==> src/rtl/tcm_arb_ctrl.sv <==
// Two-port (IFU read-only, LSU read/write) controller for one single-port synchronous TCM SRAM.
// Per-cycle round-robin arbitration, one outstanding request per port, stall-safe read data.

module tcm_rsp_slot #(
  parameter int DW = 32
) (
  input  logic          clk,
  input  logic          rst_n,
  input  logic          accept,
  input  logic          acc_err,
  input  logic          acc_rd,
  input  logic          rsp_ready,
  input  logic [DW-1:0] ram_dout,
  output logic          free,
  output logic          rsp_valid,
  output logic          rsp_err,
  output logic [DW-1:0] rsp_rdata
);

  typedef enum logic [1:0] {
    SLOT_IDLE,
    SLOT_PEND,
    SLOT_HOLD
  } slot_e;

  slot_e         state_q, state_d;
  logic          err_q, err_d;
  logic          rd_q, rd_d;
  logic [DW-1:0] hold_q, hold_d;

  // NOTE: every always_comb output gets a default first, so no path can infer a latch.
  always_comb begin
    state_d = state_q;
    err_d   = err_q;
    rd_d    = rd_q;
    hold_d  = hold_q;
    if (accept) begin
      state_d = SLOT_PEND;
      err_d   = acc_err;
      rd_d    = acc_rd;
    end else if ((state_q != SLOT_IDLE) && rsp_ready) begin
      state_d = SLOT_IDLE;
      err_d   = 1'b0;
      rd_d    = 1'b0;
    end else if (state_q == SLOT_PEND) begin
      // SRAM output is only valid for one cycle; freeze it before it moves on.
      state_d = SLOT_HOLD;
      hold_d  = rd_q ? ram_dout : '0;
    end
  end

  // NOTE: state uses non-blocking assignments; the data holding register is reset too,
  // so rdata reads zero out of reset rather than X.
  always_ff @(posedge clk or negedge rst_n) begin
    if (!rst_n) begin
      state_q <= SLOT_IDLE;
      err_q   <= 1'b0;
      rd_q    <= 1'b0;
      hold_q  <= '0;
    end else begin
      state_q <= state_d;
      err_q   <= err_d;
      rd_q    <= rd_d;
      hold_q  <= hold_d;
    end
  end

  always_comb begin
    rsp_valid = (state_q != SLOT_IDLE);
    rsp_err   = err_q;
    free      = (state_q == SLOT_IDLE) || rsp_ready;
    unique case (state_q)
      SLOT_PEND: rsp_rdata = rd_q ? ram_dout : '0;
      SLOT_HOLD: rsp_rdata = hold_q;
      default:   rsp_rdata = '0;
    endcase
  end

endmodule

module tcm_arb_ctrl #(
  parameter  int AW  = 16,
  parameter  int DW  = 32,
  localparam int MW  = DW / 8,
  localparam int RAW = AW - $clog2(MW)
) (
  input  logic           clk,
  input  logic           rst_n,
  input  logic           ifu_cmd_valid,
  output logic           ifu_cmd_ready,
  input  logic [AW-1:0]  ifu_cmd_addr,
  output logic           ifu_rsp_valid,
  input  logic           ifu_rsp_ready,
  output logic [DW-1:0]  ifu_rsp_rdata,
  output logic           ifu_rsp_err,
  input  logic           lsu_cmd_valid,
  output logic           lsu_cmd_ready,
  input  logic           lsu_cmd_read,
  input  logic [AW-1:0]  lsu_cmd_addr,
  input  logic [MW-1:0]  lsu_cmd_wmask,
  input  logic [DW-1:0]  lsu_cmd_wdata,
  output logic           lsu_rsp_valid,
  input  logic           lsu_rsp_ready,
  output logic [DW-1:0]  lsu_rsp_rdata,
  output logic           lsu_rsp_err,
  output logic           ram_cs,
  output logic           ram_we,
  output logic [RAW-1:0] ram_addr,
  output logic [MW-1:0]  ram_wem,
  output logic [DW-1:0]  ram_din,
  input  logic [DW-1:0]  ram_dout
);

  localparam int OFF = $clog2(MW);

  typedef enum logic {
    PTR_IFU,
    PTR_LSU
  } ptr_e;

  ptr_e ptr_q, ptr_d;
  logic ifu_free, lsu_free;
  logic ifu_elig, lsu_elig;
  logic ifu_mis, lsu_mis;
  logic ifu_need, lsu_need;
  logic ifu_gnt, lsu_gnt;
  logic ifu_accept, lsu_accept;

  // IFU fetches at instruction granularity and reads the containing DW word.
  assign ifu_mis  = (ifu_cmd_addr[1:0] != 2'b00);
  assign lsu_mis  = (lsu_cmd_addr[OFF-1:0] != '0);
  assign ifu_elig = ifu_cmd_valid && ifu_free;
  assign lsu_elig = lsu_cmd_valid && lsu_free;
  assign ifu_need = ifu_elig && !ifu_mis;
  assign lsu_need = lsu_elig && !lsu_mis;

  always_comb begin
    ifu_gnt = 1'b0;
    lsu_gnt = 1'b0;
    ptr_d   = ptr_q;
    if (ifu_need && lsu_need) begin
      ifu_gnt = (ptr_q == PTR_IFU);
      lsu_gnt = (ptr_q == PTR_LSU);
      ptr_d   = (ptr_q == PTR_IFU) ? PTR_LSU : PTR_IFU;
    end else begin
      ifu_gnt = ifu_need;
      lsu_gnt = lsu_need;
    end
  end

  always_ff @(posedge clk or negedge rst_n) begin
    if (!rst_n) begin
      ptr_q <= PTR_IFU;
    end else begin
      ptr_q <= ptr_d;
    end
  end

  // Misaligned requests bypass the SRAM, so they never compete for it.
  assign ifu_cmd_ready = ifu_elig && (ifu_mis || ifu_gnt);
  assign lsu_cmd_ready = lsu_elig && (lsu_mis || lsu_gnt);
  assign ifu_accept    = ifu_cmd_valid && ifu_cmd_ready;
  assign lsu_accept    = lsu_cmd_valid && lsu_cmd_ready;

  always_comb begin
    ram_cs   = ifu_gnt || lsu_gnt;
    ram_we   = lsu_gnt && !lsu_cmd_read;
    ram_addr = lsu_gnt ? lsu_cmd_addr[AW-1:OFF] : ifu_cmd_addr[AW-1:OFF];
    ram_wem  = ram_we ? lsu_cmd_wmask : '0;
    ram_din  = lsu_cmd_wdata;
  end

  tcm_rsp_slot #(.DW(DW)) u_ifu_slot (
    .clk       (clk),
    .rst_n     (rst_n),
    .accept    (ifu_accept),
    .acc_err   (ifu_mis),
    .acc_rd    (!ifu_mis),
    .rsp_ready (ifu_rsp_ready),
    .ram_dout  (ram_dout),
    .free      (ifu_free),
    .rsp_valid (ifu_rsp_valid),
    .rsp_err   (ifu_rsp_err),
    .rsp_rdata (ifu_rsp_rdata)
  );

  tcm_rsp_slot #(.DW(DW)) u_lsu_slot (
    .clk       (clk),
    .rst_n     (rst_n),
    .accept    (lsu_accept),
    .acc_err   (lsu_mis),
    .acc_rd    (!lsu_mis && lsu_cmd_read),
    .rsp_ready (lsu_rsp_ready),
    .ram_dout  (ram_dout),
    .free      (lsu_free),
    .rsp_valid (lsu_rsp_valid),
    .rsp_err   (lsu_rsp_err),
    .rsp_rdata (lsu_rsp_rdata)
  );

endmodule

==> config.mk <==
export PLATFORM = asap7
export DESIGN_NAME = tcm_arb_ctrl
export DESIGN_NICKNAME = d
export VERILOG_FILES = /design/src/rtl/tcm_arb_ctrl.sv
export SDC_FILE = /design/constraint.sdc
export NUM_CORES = 1
export LEC_CHECK = 0
export BUFFER_PORTS_ARGS = -buffer_cell BUFx4_ASAP7_75t_R
export CAP_MARGIN = 0
export CELL_PAD_IN_SITES_DETAIL_PLACEMENT = 1
export CELL_PAD_IN_SITES_GLOBAL_PLACEMENT = 1
export CORE_ASPECT_RATIO = 1.1
export CORE_UTILIZATION = 39
export CORNER = BC
export CTS_CLUSTER_DIAMETER = 25
export DETAILED_ROUTE_END_ITERATION = 8
export PLACE_DENSITY = 0.91
export SLEW_MARGIN = 20
export SYNTH_ARGS = -nofsm -noshare
export SYNTH_HDL_FRONTEND = slang
export SYNTH_SLANG_ARGS = --single-unit
==> constraint.sdc <==
# times in ps, capacitances in fF
create_clock -name clk -period 490 [get_ports clk]
set_input_delay 73.5 -clock clk [delete_from_list [all_inputs] [get_ports clk]]
set_output_delay 73.5 -clock clk [all_outputs]
set_load 2 [all_outputs]
* Yosys cells after proc, flatten, opt, wreduce, memory -nomap -nowiden *
Index checks and enable logic that the tools add are counted.
Widths: inputs -> output; s select.

operators by class
  bitwise gates (word level) = 5
  reductions and logical operators = 33
  muxes and demuxes = 21
  equality and inequality tests = 4

operators by type and width
  kind                number
  $pmux 32 s2         2
  $mux 32             2
  $mux 14             1
  $logic_and 1x1->1   13
  $mux 2              6
  $reduce_bool 2->1   6
  $mux 1              9
  $reduce_and 3->1    2
  $reduce_bool 3->1   2
  $logic_or 1x1->1    5
  $not 1->1           5
  $eq 2x1->1 const B  2
  $eq 2x2->1 const B  2
  $logic_not 2->1     2
  $mux 4              1
  $logic_not 1->1     3

word-level totals
  word-level logic and storage cells = 72
  output and inout port bits = 122
  register bits after elaboration = 73
  input port bits = 107

* Longest topological paths before layout *
Gate-level depths: netlist of the first run.

  depth after elaboration = 11
  mapped depth = 8
  mapped depth without buffers = 5

* Hierarchy *
A second synthesis of the first run with hierarchy kept.

second synthesis, totals
  cells, all modules = 611
  area total of the unflattened synthesis = 78.149 um^2

by module, submodules not included
  module        sequential area each (um^2)  instances  area each (um^2)  cells each
  tcm_rsp_slot  13.647                       2          32.193            244
  tcm_arb_ctrl  0.379                        1          13.764            123

* Least setup slack after synthesis of the first run *
Ideal clock, no wire load.

  kind = input to output
  start = input ifu_rsp_ready
  end = output ram_wem[0]
  path buffers = 2
  data required time = 416.5 ps
  slack = 237.8 ps
  arrival = 178.7 ps
  stages = 7
  path through = AO21x2 > INVx3 > OR3x1 > BUFx6f > AND3x1 > BUFx3 > AND2x2

between the ends
  longest elaborated chain between the ends = 7

RTL lines
  what                line  RTL
  start: declaration  93    input logic ifu_rsp_ready,
  $logic_or 1x1->1    71    free = (state_q == SLOT_IDLE) || rsp_ready;
  $logic_and 1x1->1   132   assign ifu_elig = ifu_cmd_valid && ifu_free;
  $logic_and 1x1->1   134   assign ifu_need = ifu_elig && !ifu_mis;
  $logic_and 1x1->1   141   if (ifu_need && lsu_need) begin
  $mux 1              141
  $logic_and 1x1->1   167   ram_we = lsu_gnt && !lsu_cmd_read;
  via ram_we          107   output logic ram_we,
  $mux 4              169   ram_wem = ram_we ? lsu_cmd_wmask : '0;
  end: declaration    109   output logic [MW-1:0] ram_wem,

The timed path passes the listed nets, and every way through them passes these cells.

* Final worst setup path of the first run *
  start = register u_ifu_slot.state_q[0]
  end = output ifu_rsp_rdata[9]

between the ends
  longest elaborated chain between the ends = 2
  elaborated cells on any way between the ends = 3
  classes of those cells = eq/ne (2); mux (1)

RTL lines
  what                                      line  RTL
  start: declaration                        26    slot_e state_q, state_d;
  start signal: assignment                  61    state_q <= state_d;
  $eq 2x2->1 or $eq 2x1->1 (tied branches)  72    unique case (state_q)
  $pmux 32 s2 (*)                           72
  end: declaration                          94    output logic [DW-1:0] ifu_rsp_rdata,

Mark *: on every way between the ends. The rest lies on a longest branch, timed or not.

==> key figures, run 1 <==
Setup path
  • Crit path required time: 417 ps
  • Setup crit start kind: register
  • CP Capture Type: output pin
  • R2R Path Start: u_lsu_slot.state_q[1]
  • Crit path from: u_ifu_slot.state_q[0]
  • Reg2Reg Setup Slack: between 200 and 250 ps
  • Kind of critical path: register to output pin
  • Reg2reg end: u_lsu_slot.hold_q[20]
  • R2R cell count: 3
  • Crit-path max FO: 36
  • Crit path DAT: approximately 280 ps

Clocking
  • CTS sink cnt: 73
  • Resized Gates After CTS: 0
  • CTS tree: done
  • Post-CTS Hold Buffers: 0
  • CTS root buf: BUFx4
  • Setup Buffers After CTS: 0
  • Worst skew pair latency: ~46 ps
  • CTS max path bufs: 2
  • H-tree levels: 3
  • Clk slew on worst S/H paths: 17 ps
  • Cts bufs inserted: 9

Layout
  • Fin cells: about 770
  • Final core occ: 0.5244
  • Post-layout nets: a little under 800
  • Multi-input logic area: roughly 26 sq um
  • Layout cell share with drive strength beyond 1: 0.3104
  • Area Overhead vs Synth: 30.75%
  • Antenna Cells: 0
  • Layout fillers: roughly 1.1k
  • Sequential cell area: around 28 sq um

Synth
  • Synth unique cells: 23
  • Sequential area share after synthesis: 0.4421
  • #FFs+latches synth: 73
  • Netlist Area Pre-Place: ~63 sq um
  • Mapped Cells: 490
  • Synthesized area per cell: 0.1277 sq um
  • Synth warn: 1

Placement
  • Final Wtd Congestion: 0.5746
  • I/O Buffers: 164
  • DP HPWL: between 1000 and 1500 microns
  • Placed cell count: around 750

Die
  • Die H: approximately 15 microns
  • Core region area: between 150 and 200 sq um
  • Initial Utilization: 0.4011
  • Top Ports: 229
  • Row count: between 40 and 50
  • Die area: 215.2 sq um
  • Die Width: 14.08 microns

Hold path
  • WHS Path Cells: 2
  • Worst Hold End: u_lsu_slot.rd_q
  • Hold Startpoint: lsu_cmd_read
  • Class of the worst hold path: primary input to register

STA
  • Relative slew slack: 0.4139
  • Final Skew: slightly above 3 ps
  • Unrepaired setup endpoints after global routing: false
  • Fin crit share: 0.7194
  • Fin Setup TNS: 0 ps
  • Minimum clock period: 352.5 ps
  • Setup-failing EPs final: 0
  • Max Slew Vio Count: 0
  • Final count of hold timing violations: 0
  • Worst slew pin tran: 187.5 ps
  • Highest clock rate: 2837 MHz

Detailed routing
  • Total vias in the final route: 5601
  • ANT nets after route: 0
  • Drt initial violations: 199
  • WL M4: roughly 230 microns
  • WL M2: approximately 560 microns
  • Detailed-route wire length per cell: approximately 2.4 microns
  • Total Wirelength: approximately 1800 microns
  • DR WL M3: roughly 910 microns
  • Initial DRT Pass Iterations: 4
  • Vias per cell: about 7.3
  • Remaining DRCs: 0

Status
  • Status: complete, no violations

Global route
  • Pin count of the biggest net entering global routing: between 70 and 80
  • Total GRT Usage: 0.1014
  • Most used routing layer in global routing: M3
  • Number of global-route vias before repair: 5554
  • Routing usage on M4: 0.03758
  • First-pass GRT wire length: between 2000 and 3000 microns
  • M3 usage: 0.2183
  • Global route overflow: 0
  • GR Util M2: 0.1967

Power and ir drop
  • Pwr Total: roughly 520 uW
  • Worst IR Drop VDD: around 1.5 mV
  • Leakage: 44.57 nW
  • Pwr Density: between 6000 and 7000 nW/um^2

Run
  • MaxCap Viol Count: 0
synth_stat cells (all sizes together):
master,instances,area (sq um)
AND3,84,7.348
AO21,79,7.071
INV,79,3.485
BUF,75,5.890
DFFASRHQN,73,27.67
AO32,68,7.932
NAND2,8,0.7582
AND2,7,0.6124
OR3,5,0.4374
OR2,3,0.2624
NOR2,2,0.1750
OAI21,2,0.2333
AOI21,1,0.1166
NOR3,1,0.2916
OR4,1,0.1021
TIEHI,1,0.04374
XNOR2,1,0.1604
placed cells by master (no fill, tap or decap), types with 2 or more instances in the layout:
cell type	instances
AND2x2	7
AND3x1	84
AO21x1	68
AO21x2	11
AO32x1	68
BUFx12	4
BUFx3	4
BUFx4	173
DFFASRHQNx1	73
INVx1	78
NAND2x1	7
NOR2x1	2
OAI21x1	2
OR2x2	3
OR3x1	5
TIEHIx1	73
routing by layer:
layer	vias up	part of all wire
M1	1973	-
M2	2978	0.31
M3	485	0.50
M4	159	0.13
M5	6	0.063
M6	0	0
M7	-	0
how the worst max path moves through the flow:
stage,endpoint,slack [ps],cells after the start
floorplan,ram_wem[0],238,7
global placement,ram_addr[6],166,7
detailed placement,ram_addr[12],161,7
CTS,ram_addr[12],141,6
global route,ifu_rsp_rdata[12],129,5
finish,ifu_rsp_rdata[9],137,5
flip-flops by register name, summed over array words and instances (netlist names):
register,cells
u_ifu_slot.hold_q,32
u_lsu_slot.hold_q,32
u_ifu_slot.state_q,2
u_lsu_slot.state_q,2
ptr_q,1
u_ifu_slot.rd_q,1
u_ifu_slot.rsp_err,1
u_lsu_slot.rd_q,1
u_lsu_slot.rsp_err,1
metrics by stage:
| stage | worst slack, ps | hold slack [ps] | area [sq um] |
|---|---|---|---|
| final | 137.5 | 43.86 | 81.84 |
| after global placement | 165.9 | 47.52 | 79.74 |
| after CTS | 141.0 | 42.60 | 81.84 |
| after detailed placement | 161.3 | 47.65 | 79.74 |
| after global routing | 129.0 | 41.26 | 81.84 |
| after floorplan | 237.8 | 46.30 | 65.74 |
critical path: stages, from the launching register on:
cell	delay, ps
DFFASRHQNx1	45
BUFx3	36
INVx1	14
AND3x1	61
AO32x1	47
BUFx4	21
power by group:
part | internal, mW | switching, mW
logic | 0.0705 | 0.0848
clock network | 0.110 | 0.0768
registers | 0.171 | 0.00900
total | 0.351 | 0.171
final cells by class:
| type | instances | area share |
|---|---|---|
| Inverter | 79 | 0.04258 |
| Sequential cell | 73 | 0.3381 |
| Tap cell | 96 | 0.03421 |
| Multi-Input combinational cell | 262 | 0.3116 |
| Timing Repair Buffer | 168 | 0.2088 |
| Clock buffer | 15 | 0.02565 |
| Tie cell | 73 | 0.03902 |
logic make-up (layout without fill, tap and decap cells):
| kind of cell | after synthesis | count (layout) | synth area share |
|---|---|---|---|
| xor gates and xnor gates | 1 | 1 | 0.002562 |
| DFF | 73 | 73 | 0.4421 |
| and+or+nand+nor | 111 | 111 | 0.1596 |
| other | 1 | 73 | 0.0006988 |
| buffers and inverters | 154 | 262 | 0.1498 |
| AOI/OAI and AO/OA | 150 | 150 | 0.2453 |
Power figures use the tool's default switching activity.
==> inputs of run 2 (changes only) <==
--- a/config.mk
+++ b/config.mk
@@ -10,11 +10,11 @@
 export CELL_PAD_IN_SITES_DETAIL_PLACEMENT = 1
 export CELL_PAD_IN_SITES_GLOBAL_PLACEMENT = 1
 export CORE_ASPECT_RATIO = 1.1
-export CORE_UTILIZATION = 39
+export CORE_UTILIZATION = 33
 export CORNER = BC
 export CTS_CLUSTER_DIAMETER = 25
 export DETAILED_ROUTE_END_ITERATION = 8
-export PLACE_DENSITY = 0.91
+export PLACE_DENSITY = 0.82
 export SLEW_MARGIN = 20
 export SYNTH_ARGS = -nofsm -noshare
 export SYNTH_HDL_FRONTEND = slang
==> constraint.sdc (replaced) <==
# times in ps, capacitances in fF
create_clock -name clk -period 290 [get_ports clk]
set_input_delay 43.5 -clock clk [delete_from_list [all_inputs] [get_ports clk]]
set_output_delay 43.5 -clock clk [all_outputs]
set_load 2 [all_outputs]
==> run 2 against run 1 <==
- clock skew is 0.22 ps higher
- cell count grew 3.1%
- combinational power rose by 77%
- via count up 2.2%
- design area rose by 2.2%
- register-to-register slack got worse by 140 ps
- wire length rose by 3.8%
- critical path depth rose by 2
- global-route usage shrank 0.99 points
- first-iteration DRC count decreased by 20%
- core utilization down 7.7 points
- die area up 16%
- critical path type unchanged
==> key figures, run 2 (synthesis gave the netlist of run 1 again) <==
STA
  • Relative slew slack: 0.4115
  • Max Slew Vio Count: 0
  • Setup-failing EPs final: 0
  • Final count of hold timing violations: 0
  • Highest clock rate: around 3600 MHz
  • Unrepaired setup endpoints after global routing: false
  • Fin Setup TNS: 0 ps
  • Final Skew: ~3.3 ps
  • Worst slew pin tran: 188.3 ps
  • Fin crit share: 0.9683
  • Minimum clock period: approximately 280 ps

Placement
  • Final Wtd Congestion: around 0.63
  • DP HPWL: 1349 microns
  • I/O Buffers: between 150 and 200
  • Placed cell areas: about 81 sq um

Detailed routing
  • WL M4: approximately 240 microns
  • WL M2: 607 microns
  • Total Wirelength: between 1500 and 2000 microns
  • Vias per cell: 7.248
  • Total vias in the final route: ~5.7k
  • DR WL M3: around 930 microns
  • ANT nets after route: 0
  • Remaining DRCs: 0
  • Initial DRT Pass Iterations: 4
  • Detailed-route wire length per cell: 2.381 microns
  • Drt initial violations: approximately 160

Power and ir drop
  • Leakage: ~46 nW
  • Pwr Density: 10730 nW/um^2
  • Worst IR Drop VDD: 2.277 mV

Clocking
  • Clk slew on worst S/H paths: around 17 ps
  • Cts bufs inserted: 9
  • CTS max path bufs: 2
  • Post-CTS Hold Buffers: 0
  • CTS sink cnt: 73
  • CTS tree: done
  • H-tree levels: 3
  • Worst skew pair latency: around 47 ps
  • CTS root buf: BUFx4

Run
  • MaxCap Viol Count: 0

Layout
  • Biggest regs: u_ifu_slot.hold_q: 32 flops, u_lsu_slot.hold_q: 32 flops
  • Layout fillers: between 1k and 1.5k
  • Commonest non-fill, non-tap cells in the layout: BUFx4, AND3x1, INVx1
  • Final core occ: 0.4474
  • Commonest non-fill, non-tap cell in the layout: BUFx4
  • Fin area: 83.66 sq um
  • Area Overhead vs Synth: 33.66%
  • Post-layout nets: a little under 800
  • Antenna Cells: 0
  • Layout cell share with drive strength beyond 1: 0.3246

Die
  • Initial Utilization: 0.3347
  • Die H: about 16 microns
  • Die area: roughly 250 sq um
  • Die Width: 15.13 microns
  • Top Ports: between 200 and 250
  • Core region area: 187.0 sq um
  • Row count: 53

Setup path
  • Kind of critical path: register to output pin
  • CP Capture Type: output pin
  • Worst stage delay on the critical path: 47 ps
  • Setup crit start kind: register
  • Crit-path slowest cell: DFFASRHQNx1
  • Crit path DAT: 237 ps
  • Crit path required time: 247 ps
  • Cells along the critical path: AO21x2 > INVx3 > OR3x2 > BUFx3 > OAI21x1 > INVx1 > BUFx4
  • Crit-path max FO: 18

Status
  • Status: complete, no violations

Global route
  • Global route overflow: 0
  • Number of global-route vias before repair: 5536
  • Pin count of the biggest net entering global routing: 74
  • First-pass GRT wire length: 2877 microns
  • Total GRT Usage: 0.09147

Hold path
  • Class of the worst hold path: primary input to async pin
run 2: layer usage:
metal / track usage / vias to the layer above / part of all wire
M3: 0.1882 / 431 / 0.49
M1: - / 2004 / -
M4: 0.04440 / 147 / 0.13
M2: 0.1782 / 3130 / 0.32
M5: 0.03658 / 14 / 0.053
M7: 0 / - / 0
M6: 0.001524 / 0 / 0.0011
run 2: power breakdown:
group	switching (mW)	internal, mW
Sequential	0.0143	0.288
Clock	0.132	0.189
Combinational	0.148	0.126
run 2: what timing repair did:
action / 4_1_cts / 5_1_grt
endpoints found under the setup margin: 38 / 50
gates resized for setup: 2 / 3
cloned: 1 / 1
pin swaps: 0 / 1
setup buffers: 2 / 0
run 2: cell type report:
class / instances / area, sq um / area share
clock buffer: 15 / 2.143 / 0.02562
tie: 73 / 3.193 / 0.03817
tap: 106 / 3.091 / 0.03695
sequential: 73 / 27.67 / 0.3308
timing repair buffer: 180 / 18.25 / 0.2182
inverter: 79 / 3.485 / 0.04165
multi-input combinational: 264 / 25.82 / 0.3086
run 2: critical path: cells and delay by family (launching register included):
family / cells / cell delay, ps
buffers and inverters: 4 / 57
flip-flops: 1 / 47
AND/OR/NAND/NOR: 1 / 43
AO/OA/AOI/OAI: 2 / 38
run 2: final timing paths:
| check | from | endpoint | slack [ps] | depth (start not counted) |
|---|---|---|---|---|
| min in group clk | lsu_cmd_read | u_lsu_slot.rd_q | 14 | 2 |
| min | rst_n | u_ifu_slot.hold_q[2] | 6 | 1 |
| max | u_ifu_slot.state_q[0] | lsu_cmd_ready | 9 | 7 |
| max in group asynchronous | rst_n | u_ifu_slot.hold_q[27] | 223 | 1 |
| max reg2reg | u_ifu_slot.state_q[1] | u_ifu_slot.hold_q[3] | 70 | 6 |
| min reg2reg | u_lsu_slot.hold_q[20] | u_lsu_slot.hold_q[20] | 48 | 2 |
run 2: metrics by stage:
step	setup slack, ps	hold slack (ps)	cells	power, mW
2_1_floorplan	82.28	26.60	562	0.4867
3_3_place_gp	30.15	47.51	771	0.5737
3_5_place_dp	25.95	47.62	771	0.5782
4_1_cts	1.048	11.45	789	0.8984
5_1_grt	0.1616	9.177	790	0.9244
6_report	9.186	6.347	790	0.8975
